[src/rtl/apb_txn_sequencer_if.sv]
// apb_txn_sequencer_if
//   Bundles the three channels of the APB transaction sequencer:
//     cmd_*  : command push channel (valid/ready) into the command FIFO
//     m_p*   : APB requester bus towards the completer
//     rsp_*  : response channel (valid/ready) carrying completion records
//   Modports:
//     master : the sequencer side (accepts commands, drives APB, returns responses)
//     slave  : the user/completer side (pushes commands, answers APB, takes responses)
interface apb_txn_sequencer_if #(
  parameter int ADDR_WIDTH = 32,
  parameter int DATA_WIDTH = 32,
  parameter int LAT_WIDTH  = 16
);
  logic                  cmd_valid;
  logic                  cmd_ready;
  logic                  cmd_write;
  logic [ADDR_WIDTH-1:0] cmd_addr;
  logic [DATA_WIDTH-1:0] cmd_wdata;

  logic                  m_psel;
  logic                  m_penable;
  logic                  m_pwrite;
  logic [ADDR_WIDTH-1:0] m_paddr;
  logic [DATA_WIDTH-1:0] m_pwdata;
  logic [DATA_WIDTH-1:0] m_prdata;
  logic                  m_pready;
  logic                  m_pslverr;

  logic                  rsp_valid;
  logic                  rsp_ready;
  logic                  rsp_write;
  logic [DATA_WIDTH-1:0] rsp_rdata;
  logic                  rsp_err;
  logic                  rsp_timeout;
  logic [LAT_WIDTH-1:0]  rsp_latency;

  modport master (
    input  cmd_valid, cmd_write, cmd_addr, cmd_wdata,
    output cmd_ready,
    output m_psel, m_penable, m_pwrite, m_paddr, m_pwdata,
    input  m_prdata, m_pready, m_pslverr,
    output rsp_valid, rsp_write, rsp_rdata, rsp_err, rsp_timeout, rsp_latency,
    input  rsp_ready
  );

  modport slave (
    output cmd_valid, cmd_write, cmd_addr, cmd_wdata,
    input  cmd_ready,
    input  m_psel, m_penable, m_pwrite, m_paddr, m_pwdata,
    output m_prdata, m_pready, m_pslverr,
    input  rsp_valid, rsp_write, rsp_rdata, rsp_err, rsp_timeout, rsp_latency,
    output rsp_ready
  );
endinterface

[src/rtl/apb_txn_sequencer.sv]
// apb_txn_sequencer
//   Queued APB requester. Commands are pushed into a FIFO and issued one at a
//   time as APB SETUP/ACCESS transfers; every completion (normal or timeout)
//   produces a response record with read data, error, timeout flag and the
//   latency measured from SETUP to completion. Running statistics are kept.
// Ports:
//   pclk, preset_n   : clock, asynchronous active-low reset
//   bus (master)     : cmd_* push channel, m_p* APB bus, rsp_* response channel
//   fifo_level       : commands queued, not counting the one in flight
//   busy             : transfer machine active or commands pending
//   stat_clear       : synchronous clear of the statistics
//   stat_*           : completion count, error count, timeout count,
//                      min/max latency of non-timeout transfers
module apb_txn_sequencer #(
  parameter int ADDR_WIDTH     = 32,
  parameter int DATA_WIDTH     = 32,
  parameter int FIFO_DEPTH     = 16,
  parameter int LAT_WIDTH      = 16,
  parameter int TIMEOUT_CYCLES = 1024
) (
  input  logic                         pclk,
  input  logic                         preset_n,
  apb_txn_sequencer_if.master          bus,
  output logic [$clog2(FIFO_DEPTH):0]  fifo_level,
  output logic                         busy,
  input  logic                         stat_clear,
  output logic [LAT_WIDTH-1:0]         stat_count,
  output logic [LAT_WIDTH-1:0]         stat_errors,
  output logic [LAT_WIDTH-1:0]         stat_timeouts,
  output logic [LAT_WIDTH-1:0]         stat_lat_min,
  output logic [LAT_WIDTH-1:0]         stat_lat_max
);
  localparam int PTR_W  = $clog2(FIFO_DEPTH);
  // One extra value of headroom so TIMEOUT_CYCLES=1 still gets a 1-bit counter
  localparam int WAIT_W = $clog2(TIMEOUT_CYCLES + 1);
  localparam logic [WAIT_W-1:0]    WAIT_LAST = WAIT_W'(TIMEOUT_CYCLES - 1);
  localparam logic [LAT_WIDTH-1:0] LAT_ONES  = '1;
  localparam int ENTRY_W = 1 + ADDR_WIDTH + DATA_WIDTH;

  typedef enum logic [1:0] {IDLE, SETUP, ACCESS, RESP} state_t;

  state_t               state;
  logic [ENTRY_W-1:0]   fifo_mem [FIFO_DEPTH];
  logic [ENTRY_W-1:0]   head;
  logic [PTR_W-1:0]     wr_ptr;
  logic [PTR_W-1:0]     rd_ptr;
  logic [PTR_W:0]       level;
  logic                 fifo_empty;
  logic                 fifo_full;
  logic                 push;
  logic                 pop;
  logic [LAT_WIDTH-1:0] lat_cnt;
  logic [LAT_WIDTH-1:0] lat_inc;
  logic [WAIT_W-1:0]    wait_cnt;
  logic                 done;
  logic [LAT_WIDTH-1:0] cnt_nxt, err_nxt, tmo_nxt, min_nxt, max_nxt;

  function automatic logic [LAT_WIDTH-1:0] sat_inc(input logic [LAT_WIDTH-1:0] v);
    return (v == LAT_ONES) ? v : v + LAT_WIDTH'(1);
  endfunction

  assign fifo_empty    = (level == '0);
  assign fifo_full     = (level == (PTR_W+1)'(FIFO_DEPTH));
  assign bus.cmd_ready = !fifo_full;
  assign push          = bus.cmd_valid && !fifo_full;
  // A new command is taken from IDLE, or straight from RESP once the response is accepted
  assign pop           = !fifo_empty && ((state == IDLE) || ((state == RESP) && bus.rsp_ready));
  assign head          = fifo_mem[rd_ptr];
  assign fifo_level    = level;
  assign busy          = (state != IDLE) || !fifo_empty;
  assign lat_inc       = sat_inc(lat_cnt);
  assign done          = (state == ACCESS) && (bus.m_pready || (wait_cnt == WAIT_LAST));

  always_ff @(posedge pclk) begin
    if (push) begin
      fifo_mem[wr_ptr] <= {bus.cmd_write, bus.cmd_addr, bus.cmd_wdata};
    end
  end

  always_ff @(posedge pclk or negedge preset_n) begin
    if (!preset_n) begin
      wr_ptr <= '0;
      rd_ptr <= '0;
      level  <= '0;
    end else begin
      if (push) wr_ptr <= wr_ptr + PTR_W'(1);
      if (pop)  rd_ptr <= rd_ptr + PTR_W'(1);
      case ({push, pop})
        2'b10:   level <= level + (PTR_W+1)'(1);
        2'b01:   level <= level - (PTR_W+1)'(1);
        default: level <= level;
      endcase
    end
  end

  // Transfer machine; issuing a popped command overrides the per-state
  // next-state so RESP can chain directly into SETUP.
  always_ff @(posedge pclk or negedge preset_n) begin
    if (!preset_n) begin
      state           <= IDLE;
      bus.m_psel      <= 1'b0;
      bus.m_penable   <= 1'b0;
      bus.m_pwrite    <= 1'b0;
      bus.m_paddr     <= '0;
      bus.m_pwdata    <= '0;
      bus.rsp_valid   <= 1'b0;
      bus.rsp_write   <= 1'b0;
      bus.rsp_rdata   <= '0;
      bus.rsp_err     <= 1'b0;
      bus.rsp_timeout <= 1'b0;
      bus.rsp_latency <= '0;
      lat_cnt         <= '0;
      wait_cnt        <= '0;
    end else begin
      case (state)
        IDLE: ;
        SETUP: begin
          bus.m_penable <= 1'b1;
          lat_cnt       <= lat_inc;
          state         <= ACCESS;
        end
        ACCESS: begin
          if (done) begin
            // pready takes priority over an expiring timeout
            bus.m_psel      <= 1'b0;
            bus.m_penable   <= 1'b0;
            bus.rsp_valid   <= 1'b1;
            bus.rsp_write   <= bus.m_pwrite;
            bus.rsp_latency <= lat_cnt;
            bus.rsp_timeout <= !bus.m_pready;
            bus.rsp_err     <= bus.m_pready && bus.m_pslverr;
            bus.rsp_rdata   <= (bus.m_pready && !bus.m_pwrite) ? bus.m_prdata : '0;
            state           <= RESP;
          end else begin
            lat_cnt  <= lat_inc;
            wait_cnt <= wait_cnt + WAIT_W'(1);
          end
        end
        RESP: begin
          if (bus.rsp_ready) begin
            bus.rsp_valid <= 1'b0;
            state         <= IDLE;
          end
        end
        default: state <= IDLE;
      endcase
      if (pop) begin
        {bus.m_pwrite, bus.m_paddr, bus.m_pwdata} <= head;
        bus.m_psel <= 1'b1;
        lat_cnt    <= LAT_WIDTH'(1);
        wait_cnt   <= '0;
        state      <= SETUP;
      end
    end
  end

  // A clear coinciding with a completion starts from the cleared values,
  // so the statistics then describe only that completion.
  always_comb begin
    cnt_nxt = stat_clear ? '0 : stat_count;
    err_nxt = stat_clear ? '0 : stat_errors;
    tmo_nxt = stat_clear ? '0 : stat_timeouts;
    min_nxt = stat_clear ? LAT_ONES : stat_lat_min;
    max_nxt = stat_clear ? '0 : stat_lat_max;
    if (done) begin
      cnt_nxt = sat_inc(cnt_nxt);
      if (bus.m_pready && bus.m_pslverr) err_nxt = sat_inc(err_nxt);
      if (!bus.m_pready) begin
        tmo_nxt = sat_inc(tmo_nxt);
      end else begin
        if (lat_cnt < min_nxt) min_nxt = lat_cnt;
        if (lat_cnt > max_nxt) max_nxt = lat_cnt;
      end
    end
  end

  always_ff @(posedge pclk or negedge preset_n) begin
    if (!preset_n) begin
      stat_count    <= '0;
      stat_errors   <= '0;
      stat_timeouts <= '0;
      stat_lat_min  <= LAT_ONES;
      stat_lat_max  <= '0;
    end else begin
      stat_count    <= cnt_nxt;
      stat_errors   <= err_nxt;
      stat_timeouts <= tmo_nxt;
      stat_lat_min  <= min_nxt;
      stat_lat_max  <= max_nxt;
    end
  end
endmodule

[src/flat_wrapper.sv]
// flat-port wrapper written by rule: the top's interface ports become plain ports
module apb_txn_sequencer_flat 
#(
  parameter int ADDR_WIDTH     = 32,
  parameter int DATA_WIDTH     = 32,
  parameter int FIFO_DEPTH     = 16,
  parameter int LAT_WIDTH      = 16,
  parameter int TIMEOUT_CYCLES = 1024
)
  (pclk, preset_n, fifo_level, busy, stat_clear, stat_count, stat_errors, stat_timeouts, stat_lat_min, stat_lat_max, bus_cmd_valid, bus_cmd_write, bus_cmd_addr, bus_cmd_wdata, bus_cmd_ready, bus_m_psel, bus_m_penable, bus_m_pwrite, bus_m_paddr, bus_m_pwdata, bus_m_prdata, bus_m_pready, bus_m_pslverr, bus_rsp_valid, bus_rsp_write, bus_rsp_rdata, bus_rsp_err, bus_rsp_timeout, bus_rsp_latency, bus_rsp_ready);
  apb_txn_sequencer_if #(.ADDR_WIDTH(ADDR_WIDTH), .DATA_WIDTH(DATA_WIDTH), .LAT_WIDTH(LAT_WIDTH)) bus_i ();
  input  logic pclk;
  input  logic preset_n;
  output logic [$clog2(FIFO_DEPTH):0] fifo_level;
  output logic busy;
  input  logic stat_clear;
  output logic [LAT_WIDTH-1:0] stat_count;
  output logic [LAT_WIDTH-1:0] stat_errors;
  output logic [LAT_WIDTH-1:0] stat_timeouts;
  output logic [LAT_WIDTH-1:0] stat_lat_min;
  output logic [LAT_WIDTH-1:0] stat_lat_max;
  input wire logic [$bits(bus_i.cmd_valid)-1:0] bus_cmd_valid;
  input wire logic [$bits(bus_i.cmd_write)-1:0] bus_cmd_write;
  input wire logic [$bits(bus_i.cmd_addr)-1:0] bus_cmd_addr;
  input wire logic [$bits(bus_i.cmd_wdata)-1:0] bus_cmd_wdata;
  output wire logic [$bits(bus_i.cmd_ready)-1:0] bus_cmd_ready;
  output wire logic [$bits(bus_i.m_psel)-1:0] bus_m_psel;
  output wire logic [$bits(bus_i.m_penable)-1:0] bus_m_penable;
  output wire logic [$bits(bus_i.m_pwrite)-1:0] bus_m_pwrite;
  output wire logic [$bits(bus_i.m_paddr)-1:0] bus_m_paddr;
  output wire logic [$bits(bus_i.m_pwdata)-1:0] bus_m_pwdata;
  input wire logic [$bits(bus_i.m_prdata)-1:0] bus_m_prdata;
  input wire logic [$bits(bus_i.m_pready)-1:0] bus_m_pready;
  input wire logic [$bits(bus_i.m_pslverr)-1:0] bus_m_pslverr;
  output wire logic [$bits(bus_i.rsp_valid)-1:0] bus_rsp_valid;
  output wire logic [$bits(bus_i.rsp_write)-1:0] bus_rsp_write;
  output wire logic [$bits(bus_i.rsp_rdata)-1:0] bus_rsp_rdata;
  output wire logic [$bits(bus_i.rsp_err)-1:0] bus_rsp_err;
  output wire logic [$bits(bus_i.rsp_timeout)-1:0] bus_rsp_timeout;
  output wire logic [$bits(bus_i.rsp_latency)-1:0] bus_rsp_latency;
  input wire logic [$bits(bus_i.rsp_ready)-1:0] bus_rsp_ready;
  assign bus_i.cmd_valid = bus_cmd_valid;
  assign bus_i.cmd_write = bus_cmd_write;
  assign bus_i.cmd_addr = bus_cmd_addr;
  assign bus_i.cmd_wdata = bus_cmd_wdata;
  assign bus_cmd_ready = bus_i.cmd_ready;
  assign bus_m_psel = bus_i.m_psel;
  assign bus_m_penable = bus_i.m_penable;
  assign bus_m_pwrite = bus_i.m_pwrite;
  assign bus_m_paddr = bus_i.m_paddr;
  assign bus_m_pwdata = bus_i.m_pwdata;
  assign bus_i.m_prdata = bus_m_prdata;
  assign bus_i.m_pready = bus_m_pready;
  assign bus_i.m_pslverr = bus_m_pslverr;
  assign bus_rsp_valid = bus_i.rsp_valid;
  assign bus_rsp_write = bus_i.rsp_write;
  assign bus_rsp_rdata = bus_i.rsp_rdata;
  assign bus_rsp_err = bus_i.rsp_err;
  assign bus_rsp_timeout = bus_i.rsp_timeout;
  assign bus_rsp_latency = bus_i.rsp_latency;
  assign bus_i.rsp_ready = bus_rsp_ready;
  apb_txn_sequencer #(.ADDR_WIDTH(ADDR_WIDTH), .DATA_WIDTH(DATA_WIDTH), .FIFO_DEPTH(FIFO_DEPTH), .LAT_WIDTH(LAT_WIDTH), .TIMEOUT_CYCLES(TIMEOUT_CYCLES)) u_core (.pclk(pclk), .preset_n(preset_n), .bus(bus_i), .fifo_level(fifo_level), .busy(busy), .stat_clear(stat_clear), .stat_count(stat_count), .stat_errors(stat_errors), .stat_timeouts(stat_timeouts), .stat_lat_min(stat_lat_min), .stat_lat_max(stat_lat_max));
endmodule
[config.mk]
export PLATFORM = asap7
export DESIGN_NAME = apb_txn_sequencer_flat
export DESIGN_NICKNAME = d
export VERILOG_FILES = /design/src/rtl/apb_txn_sequencer_if.sv /design/src/rtl/apb_txn_sequencer.sv /design/src/flat_wrapper.sv
export SDC_FILE = /design/constraint.sdc
export NUM_CORES = 2
export LEC_CHECK = 0
export BUFFER_PORTS_ARGS = -buffer_cell BUFx2_ASAP7_75t_R
export CAP_MARGIN = 30
export CORE_MARGIN = 1
export CORE_UTILIZATION = 40
export CORNER = BC
export DETAILED_ROUTE_END_ITERATION = 8
export SLEW_MARGIN = 0
export SYNTH_ARGS = -nofsm -noshare
export SYNTH_HDL_FRONTEND = slang
export SYNTH_SLANG_ARGS = --single-unit
[constraint.sdc]
# times in ps, capacitances in fF
create_clock -name pclk -period 320 [get_ports pclk]
set_clock_uncertainty 15 [all_clocks]
set_input_delay 48 -clock pclk [delete_from_list [all_inputs] [get_ports pclk]]
set_output_delay 48 -clock pclk [all_outputs]
set_load 5 [all_outputs]
# --- After elaboration in Yosys (flattened, before gate mapping) ---
# Memories as Yosys holds them, arrays and structs flattened. A register that Yosys moved wholly into a read port is not among the register bits.
# Index checks and enable logic that the tools add are counted.
totals:
  elab_cells: 120
  regBits: 176
  ram_bits: 1040
  input_bits: 104
  mem_count: 1
memory_table:
  columns: ["memory", "depth", "width", "rd", "rd_clocked_by_memory_dff", "wr", "line", "rtl"]
  rows:
  - ["u_core.fifo_mem", 16, 65, 1, 1, 1, "apb_txn_sequencer.sv:43", "logic [ENTRY_W-1:0] fifo_mem [FIFO_DEPTH];"]
classes:
  n_reduce_logical: 31
  muxes: 41
  eq_ne: 17
  n_addsub: 9
  magnitude_cmp: 2
ops:
  columns: ["op", "n"]
  rows:
  - ["$mux 16", 22]
  - ["$add 16x1->16 const B", 4]
  - ["$eq 16x16->1 const B", 4]
  - ["$mux 11", 3]
  - ["$mux 32", 1]
  - ["$pmux 16 s2", 1]
  - ["$gt 16x16->1", 1]
  - ["$lt 16x16->1", 1]
  - ["$reduce_bool 2->1", 6]
  - ["$add 11x1->11 const B", 1]
  - ["$eq 11x10->1 const B", 1]
  - ["$pmux 5 s2", 1]
  - ["$reduce_and 2->1", 5]
  - ["$add 4x1->4 const B", 2]
  - ["$mux 1", 7]
  - ["$eq 2x2->1 const B", 3]
  - ["$logic_and 1x1->1", 6]
  - ["$mux 2", 3]
  - ["$ne 3x2->1 const B", 2]
  - ["$pmux 2 s3", 1]
  - ["$reduce_and 3->1", 2]
  - ["$add 5x1->5 const B", 1]
  - ["$eq 5x5->1 const B", 1]
  - ["$logic_not 1->1", 5]
  - ["other kinds (11)", 16]

# --- Longest topological paths before layout ---
depth:
  depth_word: 6
  ltp_mapped: 12

# --- Worst setup path after synthesis ---
# Ideal clock, no wire load.
synth_path:
  path_kind: "flip-flop to flip-flop"
  from: "register u_core.level[2] (netlist: u_core.fifo_level[2])"
  to: "register u_core.level[3] (netlist: u_core.fifo_level[3])"
  arrival_time_ps: 294.4
  period_less_slack_ps: 324.1
  slack_ps: -4.1
  t_required_ps: 290.3
  path_stages_with_launch: 12
  n_path_buf: 1
  path_cell_list: "DFFASRHQNx1 AND4x1 NAND2x1 AND2x2 OR2x2 BUFx2 INVx1 FAx1 FAx1 NOR2x1 AO21x1 XNOR2x2"
synth_via:
  elab_chain_cells: 5
  elab_cells_between_ends: 12
  cone_classes: "add/sub (2); eq/ne (3); mux (1); reduce/logical (6)"
synth_rtl:
  columns: ["element", "line", "rtl"]
  rows:
  - ["start, declared", "apb_txn_sequencer.sv:47", "logic [PTR_W:0] level;"]
  - ["start signal, assigned", "apb_txn_sequencer.sv:89", "2'b10: level <= level + (PTR_W+1)'(1);"]
  - ["start signal, assigned", "apb_txn_sequencer.sv:90", "2'b01: level <= level - (PTR_W+1)'(1);"]
  - ["start signal, assigned", "apb_txn_sequencer.sv:91", "default: level <= level;"]
  - ["$eq 5x5->1 *", "apb_txn_sequencer.sv:63", "assign fifo_full = (level == (PTR_W+1)'(FIFO_DEPTH));"]
  - ["$logic_not 1->1 *", null, null]
  - ["net bus_cmd_ready", "flat_wrapper.sv:26", "output wire logic [$bits(bus_i.cmd_ready)-1:0] bus_cmd_ready;"]
  - ["$logic_and 1x1->1 *", "apb_txn_sequencer.sv:65", "assign push = bus.cmd_valid && !fifo_full;"]
  - ["$eq 2x1->1 / $eq 2x2->1 (equally long branches)", "apb_txn_sequencer.sv:88", "case ({push, pop})"]
  - ["$pmux 5 s2 / $reduce_bool 2->1 (equally long branches)", null, null]
# The timed path passes the listed nets; every way through them passes the cells marked *.
# A chain may end at the register's enable or synchronous reset.

# --- Worst setup path after layout ---
layout_path:
  from: "register u_core.wait_cnt[0]"
  to: "register u_core.stat_count[13]"
layout_via:
  elab_chain_cells: 4
layout_rtl:
  columns: ["element", "line", "rtl"]
  rows:
  - ["start, declared", "apb_txn_sequencer.sv:54", "logic [WAIT_W-1:0] wait_cnt;"]
  - ["start signal, assigned", "apb_txn_sequencer.sv:136", "wait_cnt <= wait_cnt + WAIT_W'(1);"]
  - ["$eq 11x10->1", "apb_txn_sequencer.sv:72", "assign done = (state == ACCESS) && (bus.m_pready || (wait_cnt == WAIT_LAST));"]
  - ["$logic_or 1x1->1", "apb_txn_sequencer.sv:72", null]
  - ["$logic_and 1x1->1", "apb_txn_sequencer.sv:72", null]
  - ["$mux 16", "apb_txn_sequencer.sv:165", "if (done) begin"]
  - ["net u_core.cnt_nxt[13]", "apb_txn_sequencer.sv:56", "logic [LAT_WIDTH-1:0] cnt_nxt, err_nxt, tmo_nxt, min_nxt, max_nxt;"]
  - ["end signal, assigned", "apb_txn_sequencer.sv:185", "stat_count <= cnt_nxt;"]
  - ["end, declared", "apb_txn_sequencer.sv:27", "output logic [LAT_WIDTH-1:0] stat_count,"]
# The timed path passes the listed nets, and every way through them passes these cells.

==> summary.md <==
| Metric | Value |
|---|---|
| Outcome | `completed` |
| Clock Latency Late Sink | `81 ps` |
| Gr usage total | `0.0986` |
| Post-synthesis sequential area ratio | `0.452` |
| Worst relative slew slack | `0.345` |
| Grt ovf | `0` |
| RSZ-0062 raised after global routing | `no` |
| Hold Path Class | `in -> reg` |
| Post-CTS Setup Inserts | `0` |
| TritonRoute pass-1 iters | `4` |
| Endpoints failing hold | `0` |
| Max Clock Freq | `3200 MHz` |
| Sink Count | `1281` |
| Worst Path Arrival | `362 ps` |
| Simple-gate share of the synthesized area | `0.229` |
| Post-synth ARST share | `0.188` |
| Post-route insts no fill | `8098` |
| WP buf/inv | `0` |
| Xor-xnor portion of the synthesized cell area | `0.00792` |
| Via density per instance | `7.49` |
| Ant diodes | `0` |
| Design area | `978 um^2` |
| Main combinational cell family by area after synthesis | `compound AO/OA/AOI/OAI gates` |
| Type of the worst setup path | `reg -> reg` |
| Placed cell count | `7562` |
| Global-route wire length before repair | `30.4 mm` |
| Critical Path Max Stage Delay | `49 ps` |
| I/O Buffers | `309` |
| Via count | `60600` |
| H-tree levels | `3` |
| CTS tree | `built` |
| Routed WL | `20.0 mm` |
| Slowest CP cell | `DFFASRHQNx1` |
| End of the worst register-to-register path | `u_core.stat_count[13]` |
| Worst-path clk slew | `14 ps` |
| Die X | `48.7 um` |
| YS warnings | `1` |
| Share of post-route cells with drive strength above 1 | `0.272` |
| Top FF cell, synth | `DFFHQNx1` |
| Area grow syn2layout | `12.0%` |
| Final setup viols | `0` |
| WHS Endpoint | `u_core.fifo_mem[15][0]` |
| Final net count | `7716` |
| Count of unique library cells instantiated by Yosys | `38` |
| Worst Hold Path Cells | `4` |
| VDD IR max | `0.0101 V` |
| Initial core utilization | `0.403` |
| CP max FO | `4` |
| Hold path startpoint | `bus_cmd_wdata[0]` |
| Std-Cell Core Area | `2170 um^2` |
| Number of buffers created by CTS | `71` |
| Biggest area consumer among synthesized cells | `DFFHQNx1` |
| # DRC | `0` |
| Power Density | `36200 nW/um^2` |
| CTS Buffer Depth | `3` |
| Max Cap Violations | `0` |
| Wire per inst | `2.47 um` |
| Synthesized netlist cell count | `6894` |
| Crit-path cells | `OR4x1 > OR5x1 > AO21x1 > OR3x1 > OR2x2 > OR5x1 > OR4x1 > XNOR2x1` |
| DIE AREA | `2370 um^2` |
| Syn Area/Cell | `0.127 um^2` |
| Ports | `310` |
| Area after DPL | `910 um^2` |
| Detailed placement HPWL | `12.6 mm` |
| Worst EP required | `369 ps` |
| Starting DRT DRC Count | `1190` |
| Commonest cells in the netlist | `1374 x AO21x1, 1213 x NOR2x1, 1040 x DFFHQNx1, 633 x INVx1, 577 x BUFx2` |
| CP startpoint kind | `flop` |
| Synth top area share | `0.347` |
| FF-to-FF Start | `u_core.wait_cnt[0]` |
| DIE HEIGHT | `48.7 um` |
| FP Rows | `172` |
| Top-count cell post-synth | `AO21x1` |
| Final setup TNS | `0 ps` |
| Top area cells in the synthesized netlist | `DFFHQNx1 35%, AO21x1 14%, NOR2x1 12%` |
| GPL Wtd Cong | `0.563` |
| Post-synthesis compound-gate area fraction | `0.230` |
| Static Leak | `591 nW` |
| Fin crit period | `313 ps` |
| Cell Area, Synth | `873 um^2` |
| Clock root cell | `BUFx16f` |
| Max Slew Vio Count | `0` |
| Number of routed nets with antenna violations | `0` |
| CP top delay family | `simple AND/OR/NAND/NOR gates` |
| R2R setup slack | `7 ps` |
| R2r worst-path depth | `8` |
| Vias in the first global route | `53900` |
| CP Capture Type | `flop` |
| Slew @ Worst Pin | `210 ps` |
| Flop and latch count out of synthesis | `1281` |
| Adder-cell area share of the yosys netlist | `0.000919` |
| Period utilization | `0.977` |
| Largest net degree at the start of global routing | `75` |
==> power breakdown <==
group	switching, mW	internal, mW	total, mW
Sequential	2.20	11.3	13.5
Combinational	7.49	8.73	16.2
Clock	2.24	3.38	5.62
Total	11.9	23.4	35.3
==> layer usage <==
| metal | track usage | up-vias | wire, um | share of wire |
|---|---|---|---|---|
| M1 | - | 23700 | - | - |
| M2 | 0.261 | 33800 | 8880 | 0.44 |
| M3 | 0.192 | 2844 | 9220 | 0.46 |
| M4 | 0.0180 | 253 | 1630 | 0.081 |
| M5 | 0.0114 | 0 | 295 | 0.015 |
| M6 | 0 | 0 | 0 | 0 |
| M7 | 0 | - | 0 | 0 |
==> layout make-up <==
type / count / area [um^2]
Inverter: 633 / 27.7
Clock buffer: 110 / 36.3
Tie cell: 241 / 10.5
Clock inverter: 20 / 2.19
Tap cell: 431 / 12.6
Fill cell: 10700 / 1190
Timing Repair Buffer: 983 / 84.3
Sequential cell: 1281 / 395
Multi-Input combinational cell: 4399 / 409
==> tightest hold or removal path: stages <==
cell and delay (ps):
BUFx2 12, BUFx2 14, BUFx2 25, AO21x1 21
==> flip-flops by register name (all words and copies together) (netlist names) <==
| signal | flops |
|---|---|
| u_core.fifo_mem | 1040 |
| u_core.bus.m_paddr | 32 |
| u_core.bus.m_pwdata | 32 |
| u_core.bus.rsp_rdata | 32 |
| u_core.bus.rsp_latency | 16 |
| u_core.lat_cnt | 16 |
| u_core.stat_count | 16 |
| u_core.stat_errors | 16 |
| u_core.stat_lat_max | 16 |
| u_core.stat_lat_min | 16 |
| u_core.stat_timeouts | 16 |
| u_core.wait_cnt | 11 |
| u_core.fifo_level | 5 |
| u_core.rd_ptr | 4 |
| u_core.wr_ptr | 4 |
| u_core.state | 2 |
| u_core.bus.m_penable | 1 |
| u_core.bus.m_psel | 1 |
| u_core.bus.m_pwrite | 1 |
| u_core.bus.rsp_err | 1 |
| u_core.bus.rsp_timeout | 1 |
| u_core.bus.rsp_valid | 1 |
| u_core.bus.rsp_write | 1 |
==> kinds of logic after synthesis <==
family / count (synthesis)
flip-flops: 1281
AND/OR/NAND/NOR: 2274
adder cells (fa/ha/maj): 5
XOR/XNOR: 43
buffers and inverters: 1213
AO/OA/AOI/OAI: 2077
other: 1
==> how the worst max path moves through the flow <==
| stage | depth (start not counted) | slack, ps | startpoint | to |
|---|---|---|---|---|
| 2_1_floorplan | 11 | 5 | u_core.fifo_level[2] | u_core.fifo_level[3] |
| 3_3_place_gp | 10 | 10 | stat_clear | u_core.stat_timeouts[14] |
| 3_5_place_dp | 10 | 9 | stat_clear | u_core.stat_timeouts[14] |
| 4_1_cts | 8 | 9 | u_core.wait_cnt[5] | u_core.stat_count[13] |
| 5_1_grt | 8 | 0.2 | u_core.wait_cnt[5] | u_core.stat_count[13] |
| 6_report | 8 | 7 | u_core.wait_cnt[0] | u_core.stat_count[13] |
==> through the flow <==
step	hold slack [ps]	total power [mW]	setup slack [ps]	util
after floorplan	7.21	27.4	4.71	-
after global placement	24.4	29.5	9.88	0.420
after detailed placement	24.5	29.5	8.96	0.420
after CTS	0.555	35.4	9.10	0.451
after global routing	10.4	36.6	0.157	0.451
final	17.2	35.3	7.36	0.451
==> what timing repair did <==
| action | in CTS | in global routing |
|---|---|---|
| resized for setup | 0 | 0 |
| endpoints found under the setup margin | 0 | 1 |
| hold buffers | 406 | 0 |
| endpoints found under the hold margin | 1158 | 0 |
==> placed cells by master, fill, tap and decap left out, drive strengths merged, types with 7 or more instances in the layout <==
cell       instances
AND2             306
AND3             147
AND4               7
AO21            1374
AO32               7
AOI21             70
BUF             1093
DFFASRHQN        241
DFFHQN          1040
INV              651
NAND2            338
NOR2            1213
OA21             174
OA211            401
OAI21             30
OR2               30
OR3              189
OR4               29
OR5               10
TIEHI            241
XNOR2             35
XOR2               8
(Power assumes the default switching activity.)
